File: src/rtl/multicycle_ctrl.sv
`default_nettype none
// ============================================================================
//  Module      : multicycle_ctrl
//  Description : Main control FSM for a multicycle RV32 datapath. It sequences
//                fetch, decode, execute, memory and writeback steps, bounds
//                every memory wait with a timeout, and parks in a sticky TRAP
//                state on illegal decode or memory timeout.
//  Revision    : 1.0 - initial release
// ============================================================================
module multicycle_ctrl #(
   parameter int MEM_TIMEOUT = 16
) (
   input  logic       iClk,
   input  logic       iRstN,
   input  logic [9:1] iInstrType,
   input  logic       iBranchTaken,
   input  logic       iMemReady,
   output logic       oPCWrite,
   output logic       oIRWrite,
   output logic       oRegWrite,
   output logic       oMemRead,
   output logic       oMemWrite,
   output logic [1:0] oAluSrcA,
   output logic [1:0] oAluSrcB,
   output logic [1:0] oAluOp,
   output logic [1:0] oResultSrc,
   output logic [3:0] oState,
   output logic       oTrap
);

   // State encoding (externally visible on oState)
   localparam logic [3:0] c_FETCH  = 4'd0;
   localparam logic [3:0] c_DECODE = 4'd1;
   localparam logic [3:0] c_MEMADR = 4'd2;
   localparam logic [3:0] c_MEMRD  = 4'd3;
   localparam logic [3:0] c_MEMWB  = 4'd4;
   localparam logic [3:0] c_MEMWR  = 4'd5;
   localparam logic [3:0] c_EXECR  = 4'd6;
   localparam logic [3:0] c_EXECI  = 4'd7;
   localparam logic [3:0] c_ALUWB  = 4'd8;
   localparam logic [3:0] c_BRANCH = 4'd9;
   localparam logic [3:0] c_JAL    = 4'd10;
   localparam logic [3:0] c_JALR   = 4'd11;
   localparam logic [3:0] c_LUI    = 4'd12;
   localparam logic [3:0] c_AUIPC  = 4'd13;
   localparam logic [3:0] c_TRAP   = 4'd15;

   // Operand / operation / writeback select encodings
   localparam logic [1:0] c_A_PC     = 2'b00;
   localparam logic [1:0] c_A_RS1    = 2'b01;
   localparam logic [1:0] c_B_RS2    = 2'b00;
   localparam logic [1:0] c_B_IMM    = 2'b01;
   localparam logic [1:0] c_B_FOUR   = 2'b10;
   localparam logic [1:0] c_OP_ADD   = 2'b00;
   localparam logic [1:0] c_OP_CMP   = 2'b01;
   localparam logic [1:0] c_OP_FUNCT = 2'b10;
   localparam logic [1:0] c_RES_ALU  = 2'b00;
   localparam logic [1:0] c_RES_MEM  = 2'b01;
   localparam logic [1:0] c_RES_PC4  = 2'b10;
   localparam logic [1:0] c_RES_IMM  = 2'b11;

   // Counter is wide enough to hold MEM_TIMEOUT-1 even for tiny timeouts
   localparam int              c_CW        = $clog2(MEM_TIMEOUT + 1);
   localparam logic [c_CW-1:0] c_WAIT_LAST = c_CW'(MEM_TIMEOUT - 1);

   logic [3:0]      r_state;
   logic [3:0]      w_next;
   logic [c_CW-1:0] r_wait_cnt;
   logic            r_is_load;
   logic            w_onehot;
   logic            w_wait_state;
   logic            w_timeout;

   assign w_onehot     = (iInstrType != 9'd0) &&
                         ((iInstrType & (iInstrType - 9'd1)) == 9'd0);
   assign w_wait_state = (r_state == c_FETCH) || (r_state == c_MEMRD) ||
                         (r_state == c_MEMWR);
   // Ready in the final allowed cycle still wins over the timeout
   assign w_timeout    = !iMemReady && (r_wait_cnt == c_WAIT_LAST);

   // Next-state decode
   always_comb begin
      w_next = c_TRAP;
      case (r_state)
         c_FETCH: begin
            if (iMemReady)      w_next = c_DECODE;
            else if (w_timeout) w_next = c_TRAP;
            else                w_next = c_FETCH;
         end
         c_DECODE: begin
            if (!w_onehot)           w_next = c_TRAP;
            else if (iInstrType[9])  w_next = c_BRANCH;
            else if (iInstrType[8])  w_next = c_JALR;
            else if (iInstrType[7])  w_next = c_JAL;
            else if (iInstrType[6])  w_next = c_EXECR;
            else if (iInstrType[5])  w_next = c_AUIPC;
            else if (iInstrType[4])  w_next = c_LUI;
            else if (iInstrType[3])  w_next = c_EXECI;
            else                     w_next = c_MEMADR;
         end
         c_MEMADR: w_next = r_is_load ? c_MEMRD : c_MEMWR;
         c_MEMRD: begin
            if (iMemReady)      w_next = c_MEMWB;
            else if (w_timeout) w_next = c_TRAP;
            else                w_next = c_MEMRD;
         end
         c_MEMWR: begin
            if (iMemReady)      w_next = c_FETCH;
            else if (w_timeout) w_next = c_TRAP;
            else                w_next = c_MEMWR;
         end
         c_MEMWB, c_ALUWB, c_BRANCH, c_JAL,
         c_JALR, c_LUI, c_AUIPC: w_next = c_FETCH;
         c_EXECR, c_EXECI:       w_next = c_ALUWB;
         default:                w_next = c_TRAP;   // TRAP and unused code 14
      endcase
   end

   // State register, wait counter and latched load/store class
   always_ff @(posedge iClk) begin
      if (!iRstN) begin
         r_state    <= c_FETCH;
         r_wait_cnt <= '0;
         r_is_load  <= 1'b0;
      end else begin
         r_state <= w_next;
         if (w_next != r_state)
            r_wait_cnt <= '0;
         else if (w_wait_state && !iMemReady)
            r_wait_cnt <= r_wait_cnt + 1'b1;
         if (r_state == c_DECODE)
            r_is_load <= iInstrType[2];
      end
   end

   // Output decode: purely a function of current state and inputs
   always_comb begin
      oPCWrite   = 1'b0;
      oIRWrite   = 1'b0;
      oRegWrite  = 1'b0;
      oMemRead   = 1'b0;
      oMemWrite  = 1'b0;
      oAluSrcA   = c_A_PC;
      oAluSrcB   = c_B_RS2;
      oAluOp     = c_OP_ADD;
      oResultSrc = c_RES_ALU;
      case (r_state)
         c_FETCH: begin
            oMemRead = 1'b1;
            oAluSrcA = c_A_PC;
            oAluSrcB = c_B_FOUR;
            oIRWrite = iMemReady;
            oPCWrite = iMemReady;
         end
         c_MEMADR: begin
            oAluSrcA = c_A_RS1;
            oAluSrcB = c_B_IMM;
         end
         c_MEMRD:  oMemRead = 1'b1;
         c_MEMWB: begin
            oRegWrite  = 1'b1;
            oResultSrc = c_RES_MEM;
         end
         c_MEMWR:  oMemWrite = 1'b1;
         c_EXECR: begin
            oAluSrcA = c_A_RS1;
            oAluSrcB = c_B_RS2;
            oAluOp   = c_OP_FUNCT;
         end
         c_EXECI: begin
            oAluSrcA = c_A_RS1;
            oAluSrcB = c_B_IMM;
            oAluOp   = c_OP_FUNCT;
         end
         c_ALUWB: begin
            oRegWrite  = 1'b1;
            oResultSrc = c_RES_ALU;
         end
         c_BRANCH: begin
            oAluSrcA = c_A_RS1;
            oAluSrcB = c_B_RS2;
            oAluOp   = c_OP_CMP;
            oPCWrite = iBranchTaken;
         end
         c_JAL: begin
            oAluSrcA   = c_A_PC;
            oAluSrcB   = c_B_IMM;
            oPCWrite   = 1'b1;
            oRegWrite  = 1'b1;
            oResultSrc = c_RES_PC4;
         end
         c_JALR: begin
            oAluSrcA   = c_A_RS1;
            oAluSrcB   = c_B_IMM;
            oPCWrite   = 1'b1;
            oRegWrite  = 1'b1;
            oResultSrc = c_RES_PC4;
         end
         c_LUI: begin
            oRegWrite  = 1'b1;
            oResultSrc = c_RES_IMM;
         end
         c_AUIPC: begin
            oAluSrcA   = c_A_PC;
            oAluSrcB   = c_B_IMM;
            oRegWrite  = 1'b1;
            oResultSrc = c_RES_ALU;
         end
         default: ;   // DECODE and TRAP drive nothing
      endcase
   end

   assign oState = r_state;
   assign oTrap  = (r_state == c_TRAP);

endmodule
`default_nettype wire

File: config.mk
export PLATFORM = ihp-sg13g2
export DESIGN_NAME = multicycle_ctrl
export DESIGN_NICKNAME = d
export VERILOG_FILES = /design/src/rtl/multicycle_ctrl.sv
export SDC_FILE = /design/constraint.sdc
export NUM_CORES = 1
export LEC_CHECK = 0
export ABC_AREA = 1
export CAP_MARGIN = 20
export CORE_AREA = 20 20 83 86
export DETAILED_ROUTE_END_ITERATION = 10
export DIE_AREA = 0 0 103 106
export DONT_BUFFER_PORTS = 1
export PLACE_DENSITY = 0.62
export SLEW_MARGIN = 20
export SYNTH_ARGS = -nofsm -noshare
export SYNTH_HDL_FRONTEND = slang
export SYNTH_SLANG_ARGS = --single-unit
File: constraint.sdc
create_clock -name iClk -period 3 [get_ports iClk]
set_input_delay 0 -clock iClk [delete_from_list [all_inputs] [get_ports iClk]]
set_output_delay 0 -clock iClk [all_outputs]
set_load 0.005 [all_outputs]
# Word-level counts from Yosys, hierarchy flattened

Cells that the tools add are included.

Bits in registers: 10
Word-level logic and storage cells: 65
Bits in latches: 0
Memories: 0
Bits of input ports: 13
Memory bits (read-only): 0
Memory bits (writable): 0

Bitwise operators: 2
Divide/modulo/power cells: 0
Magnitude comparators: 0
Reduce and logical (&&, ||, !) cells: 17
Equal/unequal tests: 16
Multipliers: 0
Shifts and indexed selects: 0
Mux-type cells: 25
Add/subtract/negate cells: 2

Operator list:

| operator                                             | count |
|---|---|
| 2-to-1 mux 4 bit                                     | 13 |
| equality test 4 bit (second input constant)          | 7 |
| case mux 4 bit (7 select lines)                      | 1 |
| equality test 4 x 3 -> 1 bit (second input constant) | 4 |
| OR reduction 5 bit                                   | 2 |
| bitwise AND 9 bit                                    | 1 |
| logical NOT 9 bit                                    | 1 |
| nonzero test 9 bit                                   | 1 |
| subtractor 9 x 1 -> 9 bit (second input constant)    | 1 |
| equality test 4 x 2 -> 1 bit (second input constant) | 2 |
| case mux 2 bit (2 select lines)                      | 2 |
| OR reduction 2 bit                                   | 4 |
| OR reduction 7 bit                                   | 1 |
| 2-to-1 mux 3 bit                                     | 2 |
| case mux 2 bit (3 select lines)                      | 1 |
| OR reduction 6 bit                                   | 1 |
| adder 5 x 1 -> 5 bit (second input constant)         | 1 |
| equality test 5 x 4 -> 1 bit (second input constant) | 1 |
| 2-to-1 mux 1 bit                                     | 5 |
| equality test 4 x 1 -> 1 bit (second input constant) | 1 |
| logical NOT 4 bit                                    | 1 |
| != test 4 bit                                        | 1 |
| logical AND 1 bit                                    | 3 |
| case mux 1 bit (3 select lines)                      | 1 |
| other kinds (3)                                      | 4 |

# Logic depth before layout (Yosys ltp)

Gate-level depths: netlist (run 1).

Depth after elaboration: 11
Mapped depth: 14
Mapped depth without buffers: 14

# Least setup slack after synthesis (run 1)

OpenSTA, ideal clock, no wires.

Path type: flip-flop to flip-flop
From: register r_state[3], in the netlist oState[3]
To: register r_wait_cnt[0]
Slack: 1.814 ns
Cell stages (with the launch flop): 12
Setup time: 0.128 ns
Data required time: 2.872 ns
Arrival time: 1.058 ns
Clock period less this slack: 1.186 ns
Cell sequence: dfrbpq_1 nor2_2 nor2b_2 nand2_2 nand2_2 nor2_2 nor2_2 nor2_2 nand3_1 nor2_2 nand2_2 nor3_2

Word-level cells in the longest chain between the ends: 5
Elaborated cells between the ends (all ways): 22
Those cells by class: 14 x eq/ne; 1 x mux; 7 x reduce/logical

RTL lines:

| what                                                                       | line | source |
|---|---|---|
| start, declared                                                            | 66   | `logic [3:0] r_state;` |
| start signal, assigned                                                     | 122  | `r_state <= c_FETCH;` |
| start signal, assigned                                                     | 126  | `r_state <= w_next;` |
| equality test 4 bit / equality test 4 x 3 -> 1 bit (equally long branches) | 84   | `case (r_state)` |
| OR reduction 7 bit / OR reduction 2 bit (equally long branches)            | -    |  |
| case mux 4 bit (7 select lines)                                            | 84   |  |
| != test 4 bit                                                              | 127  | `if (w_next != r_state)` |
| OR reduction 2 bit (no source line)                                        | -    |  |
| end signal, assigned                                                       | 130  | `r_wait_cnt <= r_wait_cnt + 1'b1;` |
| end, declared                                                              | 68   | `logic [c_CW-1:0] r_wait_cnt;` |

Parallel ways exist; a longest one is shown, timed or not.
A chain may end at the register's enable or synchronous reset.

# Worst setup path after layout (run 1)

From: register r_state[3], in the netlist oState[3]
To: register r_wait_cnt[2]

The elaborated chain is that of the path after synthesis.

==> results of run 1 <==
[state kept, by name (all words and copies together) (netlist names)]
| signal | count |
|---|---|
| r_wait_cnt | 5 |
| oState | 4 |
| r_is_load | 1 |
[kinds of logic (layout without fill, tap and decap cells)]
kind of cell    Yosys count  in the layout  share of synthesized area [%]
buf+inv                  24             28                           8.21
flops                    10             10                           26.1
other cells               2             11                          0.773
xor+xnor                  5              5                           3.86
compound gates           17             17                           8.21
simple gates            103            103                           52.9
[layout make-up]
cell class / count / area (um2) / area share, %
multi-input cells: 125 / 1220 / 61.1
flip-flops and latches: 10 / 490 / 24.5
inverters: 23 / 147 / 7.36
tie cells: 11 / 79.8 / 4.00
repair buffers: 2 / 32.7 / 1.64
clock buffers: 3 / 27.2 / 1.36
[worst paths after layout]
kind / from / endpoint
worst max-delay path: oState[3] / r_wait_cnt[2]
worst min-delay path: iRstN / r_wait_cnt[1]
worst max register to register: oState[3] / r_wait_cnt[2]
worst min register to register: r_is_load / r_is_load
[Yosys cell counts, types with 2 or more instances]
cell	instances	share of area, %
dfrbpq_1	10	26
nand3_1	16	7.7
nand2_1	21	8.1
a21oi_1	11	5.3
nor2_2	12	7.0
inv_1	19	5.5
inv_2	2	0.77
o21ai_1	6	2.9
xnor2_1	5	3.9
nand2_2	16	9.3
nor2_1	18	7.0
nor2b_1	2	0.97
nor3_2	7	6.1
nor3_1	3	1.4
nor2b_2	2	1.4
[through the flow]
step | cells | hold slack [ns] | setup slack (ns) | cell area [um2]
CTS | 174 | 0.0675 | 1.55 | 2000
finish | 174 | 0.0739 | 1.56 | 2000
global route | 174 | 0.0708 | 1.41 | 2000
detailed placement | 169 | 0.0978 | 1.58 | 1940
floorplan | 170 | 0.0822 | 1.81 | 1940
global placement | 169 | 0.0958 | 1.60 | 1940
[metal layers]
metal	vias up	wire length [um]	part of all wire (%)	track usage [%]
Metal5	-	0	0	0
Metal4	0	101	2.7	0
Metal3	14	1670	45	7.70
Metal2	433	1950	52	13.6
Metal1	535	-	-	-
[worst register-to-register path, stage by stage (launching register included)]
cell      delay, ns
dfrbpq_1       0.30
nor2_2         0.13
nor2b_2        0.12
nand2_2        0.05
nand2_2        0.06
nor2_2         0.11
nor2_2         0.06
nor2_2         0.07
nand3_1        0.11
nor2_2         0.08
nand2_2        0.13
nor3_2         0.09
[power groups by stage]
stage | logic [mW] | registers (mW) | clock network, mW
after global routing | 0.359 | 0.259 | 0.0551
after CTS | 0.319 | 0.255 | 0.0494
final | 0.317 | 0.255 | 0.0479
after floorplan | 0.253 | 0.249 | 0
after global placement | 0.314 | 0.258 | 0
after detailed placement | 0.314 | 0.259 | 0
==> impl_metrics.yaml, run 1 <==
run_status:
  status: "finished, final reports clean"
setup_path:
  slowest_stage: "dfrbpq_1"
  cp_common_cell: "nor2_2"
  path_class: "flip-flop to flip-flop"
  slowest_delay_ns: 0.30
  worst_setup_path_end_kind: "flip-flop"
  crit_path_cell_trace: "nor2_2 -> nor2b_2 -> nand2_2 -> nand2_2 -> nor2_2 -> nor2_2 -> nor2_2 -> nand3_1 -> nor2_2 -> nand2_2 -> nor3_2"
  ff2ff_setup_slack_ns: 1.56
  cp-start-kind: "flip-flop"
  path_depth: 11
  path_buf_inv: 0
  critical_path_required_ns: 3.03
  path_delay_family: "simple AND/OR/NAND/NOR gates"
  cp.arrival_ns: 1.47
  crit_path_max_fanout: 7
  r2r_cells: 11
synthesis:
  yosys.cell_types.count: 26
  syn_area_um2: 1880
  syn_inst: 161
  synth_seq_cells: 10
  synth.yosys.seq_area_share_pct: 26.1
  synth.avg_cell_area_um2: 11.7
  synth_warnings: 1
  ys.flop_type: "dfrbpq_1"
global_route:
  grt_start_max_net_pins: 8
  antenna_found_initial: 0
  grt_util_all_layers_pct: 5.10
  grt_pass1_vias: 986
  grt_pass1_wl_um: 6220
  gr-total-overflow: 0
cts:
  cts_buffers: 3
  clkSlewWorstSetupHoldPaths_ns: 0.06
  cts_sinks: 10
  cts_buffer_depth: 2
  root_buffer: "buf_2"
  clock_latency_ns: 0.16
  ctsHoldBuffers: 2
  post_cts.repair.setup_buffers: 0
  cts_max_level: 1
  cts_tree: "done"
  cts_resized: 0
placed_design:
  dp_hpwl_um: 3190
  port_buffers: 0
  gp_congestion: 0.531
detailed_routing:
  viasPerCell: 5.64
  drt-initial-drc-count: 78
  num_vias: 982
  routed_wirelength_um: 3720
  antenna_left: 0
  drtPass1Iterations: 4
  drc: 0
  drt-wirelength-per-cell_um: 21.4
sta:
  min_period_ns: 1.44
  drv_fanout: 0
  maxSlewViolCount: 0
  tns_ns: 0
  setup_violations: 0
  rsz0062_at_grt: "false"
  fmax_mhz: 692
  fin_worst_skew_ns: 0.00525
  post-route-period-util_pct: 48.1
  relSlewSlack_pct: 86.7
  final_hold_viol_count: 0
  tightest_slew_ns: 0.335
pwr:
  switching_power_uw: 275
  p_int_uw: 345
  power_density_nw_per_um2: 311
  leakage_nw: 116
  p_sw_share_pct: 44.3
  combPwrFrac_pct: 51.2
  p_seq_share_pct: 41.1
  total_power_uw: 620
  clkPwrFrac_pct: 7.7
  peakVddDrop_mv: 2.39
die:
  pin_count: 31
  die_w_um: 103
  start_util_pct: 49.8
  die_h_um: 106
  die_area_um2: 10900
  taps: 0
  coreArea_um2: 3770
  num_rows: 16
layout:
  diodes: 0
  nNetsFinal: 189
  final_cell_mix: "nand2_1, inv_1, nor2_1"
  area_delta_synth_final_pct: 6.28
  n_fill_cell: 239
  final_layout_size_suffix_gt1_share_pct: 25.9
  final_util_pct: 52.9
  final_common_cell: "nand2_1"
hold_path:
  hold_path.class: "primary input to flip-flop"
  hold_depth: 4
job:
  cap_violations: 0
Power figures use the tool's default switching activity.
==> run 2, diff against run 1 <==
==> constraint.sdc (replaced) <==
create_clock -name iClk -period 1.4 [get_ports iClk]
set_input_delay 0 -clock iClk [delete_from_list [all_inputs] [get_ports iClk]]
set_output_delay 0 -clock iClk [all_outputs]
set_load 0.005 [all_outputs]
==> run 2 against run 1 <==
Compared with the run above:
- cell count rose by 11%
- critical endpoint is now r_wait_cnt[4]
- clock power is 110% higher
- sequential power rose by 110%
- die area stayed put
- first-iteration DRC count fell by 33%
- setup slack worse by 1.5 ns
==> impl_metrics.yaml, run 2 (synthesis results as in run 1) <==
setup_path:
  path_buf_inv: 1
  slowest_stage: "dfrbpq_2"
  crit_path_max_fanout: 6
  crit_path_cell_trace: "nor2_2 -> nor2b_2 -> nand2_2 -> nand2_2 -> nor2_2 -> buf_2 -> nor2_2 -> nand2_2 -> nor2_1 -> xnor2_1 -> nor3_2"
  cp-start-kind: "flip-flop"
  cp.arrival_ns: 1.33
  slowest_delay_ns: 0.23
  critical_path_required_ns: 1.43
  path_delay_family: "simple AND/OR/NAND/NOR gates"
  worst_setup_path_end_kind: "flip-flop"
  path_class: "flip-flop to flip-flop"
layout:
  nNetsFinal: 209
  n_fill_cell: 232
  fin_area_um2: 2200
  final_layout_size_suffix_gt1_share_pct: 30.9
  final_util_pct: 58.3
  final_cell_mix: "nand2_1, nand2_2, inv_1"
  final_common_cell: "nand2_1"
  area_delta_synth_final_pct: 17.2
  top_register: "r_wait_cnt"
  largest_reg_flops: 5
  diodes: 0
die:
  coreArea_um2: 3770
  die_w_um: 103
  taps: 0
  die_area_um2: 10900
  die_h_um: 106
  pin_count: 31
  start_util_pct: 49.8
  num_rows: 16
pwr:
  p_sw_share_pct: 43.6
  combPwrFrac_pct: 55.4
  power_density_nw_per_um2: 658
  total_power_mw: 1.45
  p_int_uw: 817
  clkPwrFrac_pct: 7.1
  p_seq_share_pct: 37.5
  switching_power_uw: 632
  leakage_nw: 105
  peakVddDrop_mv: 9.15
sta:
  tns_ns: 0
  final_hold_viol_count: 0
  fmax_mhz: 770
  min_period_ns: 1.30
  maxSlewViolCount: 0
  fin_worst_skew_ns: 0.000889
  relSlewSlack_pct: 90.6
  post-route-period-util_pct: 92.8
  setup_violations: 0
  hold_ws_ns: 0.0608
  drv_fanout: 0
  tightest_slew_ns: 0.235
placed_design:
  dp_hpwl_um: 3300
  gp_congestion: 0.522
  placed_area_um2: 1990
  port_buffers: 0
run_status:
  status: "finished, final reports clean"
cts:
  cts_buffer_depth: 2
  root_buffer: "buf_2"
  cts_buffers: 3
  cts_sinks: 10
  clock_latency_ns: 0.16
  cts_max_level: 1
  cts_tree: "done"
  clkSlewWorstSetupHoldPaths_ns: 0.06
detailed_routing:
  drt-wirelength-per-cell_um: 20.4
  drc: 0
  drt-initial-drc-count: 52
  drtPass1Iterations: 4
  viasPerCell: 5.47
  routed_wirelength_um: 3950
  num_vias: 1061
  antenna_left: 0
global_route:
  grt_start_max_net_pins: 7
  grt_pass1_wl_um: 5820
  grt_util_all_layers_pct: 4.79
  grt_pass1_vias: 986
  antenna_found_initial: 0
  gr-total-overflow: 0
hold_path:
  hold_path.class: "primary input to flip-flop"
job:
  cap_violations: 0
==> run 2: cell count changes in the layout (fill, tap and decap cells not counted), moves of 3 or more <==
cell	delta
buf_4	+3
buf_1	+15
dfrbpq_2	+4
dfrbpq_1	-4
==> run 2: final timing paths <==
path                                 from  cells after the start            end  slack (ns)
worst max-delay path            oState[2]                     11  r_wait_cnt[4]        0.10
worst min-delay path                iRstN                      4  r_wait_cnt[1]        0.06
worst max register to register  oState[2]                     11  r_wait_cnt[4]        0.10
worst min register to register  r_is_load                      2      r_is_load        0.32
==> run 2: power by group through the flow <==
| stage | sequential (mW) | clock [mW] | combinational (mW) |
|---|---|---|---|
| 2_1_floorplan | 0.533 | 0 | 0.543 |
| 3_3_place_gp | 0.538 | 0 | 0.696 |
| 3_5_place_dp | 0.538 | 0 | 0.712 |
| 4_1_cts | 0.534 | 0.105 | 0.720 |
| 5_1_grt | 0.550 | 0.115 | 0.898 |
| 6_report | 0.543 | 0.102 | 0.803 |
==> run 2: stage by stage <==
stage | worst slack [ns] | cells
after floorplan | 0.214 | 170
after global placement | 0.0198 | 176
after detailed placement | 0.00520 | 176
after CTS | 0.0226 | 181
after global routing | -0.0149 | 194
final | 0.100 | 194
==> run 2: cell type report <==
class	instances	area [um2]	share of cell area [%]
tie cells	11	79.8	3.63
repair buffers	22	203	9.23
flip-flops and latches	10	497	22.6
clock buffers	3	27.2	1.24
multi-input cells	125	1240	56.4
inverters	23	152	6.92
==> run 2: worst min-delay path, stage by stage <==
cell     delay (ns)
nand3_1        0.04
nor2_2         0.04
nand2_2        0.07
nor3_2         0.04
==> run 2: metal layers <==
| layer | wire [um] | track usage, % |
|---|---|---|
| Metal2 | 2010 | 12.5 |
| Metal3 | 1740 | 7.44 |
| Metal4 | 209 | 0 |
| Metal5 | 0 | 0 |
==> run 2: repair_timing <==
action | in CTS | in global routing
resized for setup | 1 | 14
hold buffers | 2 | 0
endpoints found under the setup margin | 5 | 5
hold endpoints to repair | 5 | 0
cloned | 0 | 0
setup buffers | 0 | 14
pin swaps | 0 | 13
==> run 3, diff against run 2 <==
==> constraint.sdc (replaced) <==
create_clock -name iClk -period 1.2 [get_ports iClk]
set_input_delay 0 -clock iClk [delete_from_list [all_inputs] [get_ports iClk]]
set_output_delay 0 -clock iClk [all_outputs]
set_load 0.005 [all_outputs]
==> run 3 against run 2 <==
Compared with the run above:
- the flow now finishes with violations (negative setup slack)
- combinational power is 52% higher
- first-iteration DRC count is 12% higher
- clock power is 16% higher
- worst hold slack worse by 0.0081 ns
- die area stayed put
- cell count is 19% higher
- design area is 14% higher
- largest cell class unchanged
- largest power group unchanged
==> impl_metrics.yaml, run 3 (synthesis results as in run 1) <==
run_status:
  status: "complete, but fails checks"
  violations: "negative setup slack"
pwr:
  peakVddDrop_mv: 14.9
  power_density_nw_per_um2: 780
  leakage_nw: 91.3
die:
  taps: 0
  die_area_um2: 10900
  coreArea_um2: 3770
  die_h_um: 106
  die_w_um: 103
  pin_count: 31
  num_rows: 16
  start_util_pct: 49.8
layout:
  finalNonFillerCells: 230
  largest_reg_flops: 5
  n_fill_cell: 206
  final_cell_mix: "buf_1, nand2_2, inv_1"
  final_layout_size_suffix_gt1_share_pct: 30.9
  nNetsFinal: 245
  final_util_pct: 66.5
  final_common_cell: "buf_1"
  area_delta_synth_final_pct: 33.6
  top_register: "r_wait_cnt"
  diodes: 0
cts:
  cts_buffers: 3
  cts_tree: "done"
  clkSlewWorstSetupHoldPaths_ns: 0.06
  clock_latency_ns: 0.16
  cts_max_level: 1
  cts_buffer_depth: 2
  cts_sinks: 10
  root_buffer: "buf_2"
job:
  cap_violations: 0
detailed_routing:
  drt-initial-drc-count: 58
  drtPass1Iterations: 4
  routed_wirelength_um: 4390
  num_vias: 1219
  drc: 0
  viasPerCell: 5.30
  wl_metal4_um: 270
  drt-wirelength-per-cell_um: 19.1
  wl_metal2_um: 2220
  route.metal3.wl_um: 1900
  antenna_left: 0
setup_path:
  worst_setup_path_end_kind: "flip-flop"
  r2r_cells: 13
  slowest_stage: "dfrbpq_2"
  crit_path_max_fanout: 5
  cp.arrival_ns: 1.34
  path_class: "flip-flop to flip-flop"
  slowest_delay_ns: 0.22
  crit_path_cell_trace: "nor2_2 -> nand3_1 -> buf_1 -> nor2_2 -> inv_2 -> nand2_2 -> nor3_2 -> nand3_1 -> nand2_2 -> nor2_2 -> nand2_2 -> buf_8 -> nor3_2"
  critical_path_required_ns: 1.23
  cp-start-kind: "flip-flop"
sta:
  setup_violations: 6
  drv_fanout: 0
  tightest_slew_ns: 0.216
  final_hold_viol_count: 0
  min_period_ns: 1.31
  rsz0062_at_grt: "true"
  fmax_mhz: 765
  setup_ws_ns: -0.107
  fin_worst_skew_ns: 0.00605
  hold_ws_ns: 0.0527
  post-route-period-util_pct: 109
  maxSlewViolCount: 0
  relSlewSlack_pct: 91.4
global_route:
  grt_util_all_layers_pct: 5.90
  grt_start_max_net_pins: 6
  gr-total-overflow: 0
  grt_pass1_wl_um: 7010
  antenna_found_initial: 0
  grt_pass1_vias: 1219
hold_path:
  hold_depth: 4
  hold_path.class: "primary input to flip-flop"
placed_design:
  dp_hpwl_um: 3550
  dp.cells: 209
  gp_congestion: 0.509
  port_buffers: 0
run 3: layer usage:
layer	part of all wire, %	global-route usage, %	vias to the layer above
Metal5	0	0	-
Metal3	43	8.62	42
Metal1	-	-	651
Metal2	50	16.1	526
Metal4	6.1	0	0
run 3: critical path: cells and delay by family (launching register included):
| family | cells | cell delay [ns] |
|---|---|---|
| buffers and inverters | 3 | 0.24 |
| flip-flops | 1 | 0.22 |
| AND/OR/NAND/NOR | 10 | 0.72 |
run 3: repair_timing:
item                       4_1_cts  5_1_grt
pin swaps                        8        4
hold buffers                     2        0
setup endpoints to repair        5        6
gates resized for setup         16        8
setup buffers                   15        2
cloned                           0        0
hold endpoints to repair         5        0
run 3: path summary, 6_finish.rpt:
kind,start,slack [ns],endpoint
max,oState[3],-0.11,r_wait_cnt[3]
min,iRstN,0.05,r_wait_cnt[0]
max reg2reg,oState[3],-0.11,r_wait_cnt[3]
min reg2reg,r_is_load,0.33,r_is_load
run 3: metrics by stage:
step           instance area (um2)  total power [mW]  worst slack [ns]  setup TNS (ns)
6_report                      2510              1.96            -0.107          -0.526
5_1_grt                       2510              2.12            -0.212           -1.13
4_1_cts                       2480              1.93           -0.0346          -0.176
3_5_place_dp                  2230              1.64            -0.107          -0.442
3_3_place_gp                  2230              1.62           -0.0658          -0.323
2_1_floorplan                 1940              1.25            0.0135               0
run 3: report_power, final:
part	internal [mW]	switching, mW	total, mW
logic	0.518	0.700	1.22
registers	0.567	0.0539	0.621
clock network	0.0498	0.0681	0.118
run 3: final cells by class:
| type | instances | area [um2] | share of cell area [%] |
|---|---|---|---|
| multi-input combinational | 125 | 1270 | 50.5 |
| sequential | 10 | 497 | 19.8 |
| timing repair buffer | 58 | 488 | 19.5 |
| inverter | 23 | 151 | 6.00 |
| tie | 11 | 79.8 | 3.18 |
| clock buffer | 3 | 27.2 | 1.08 |
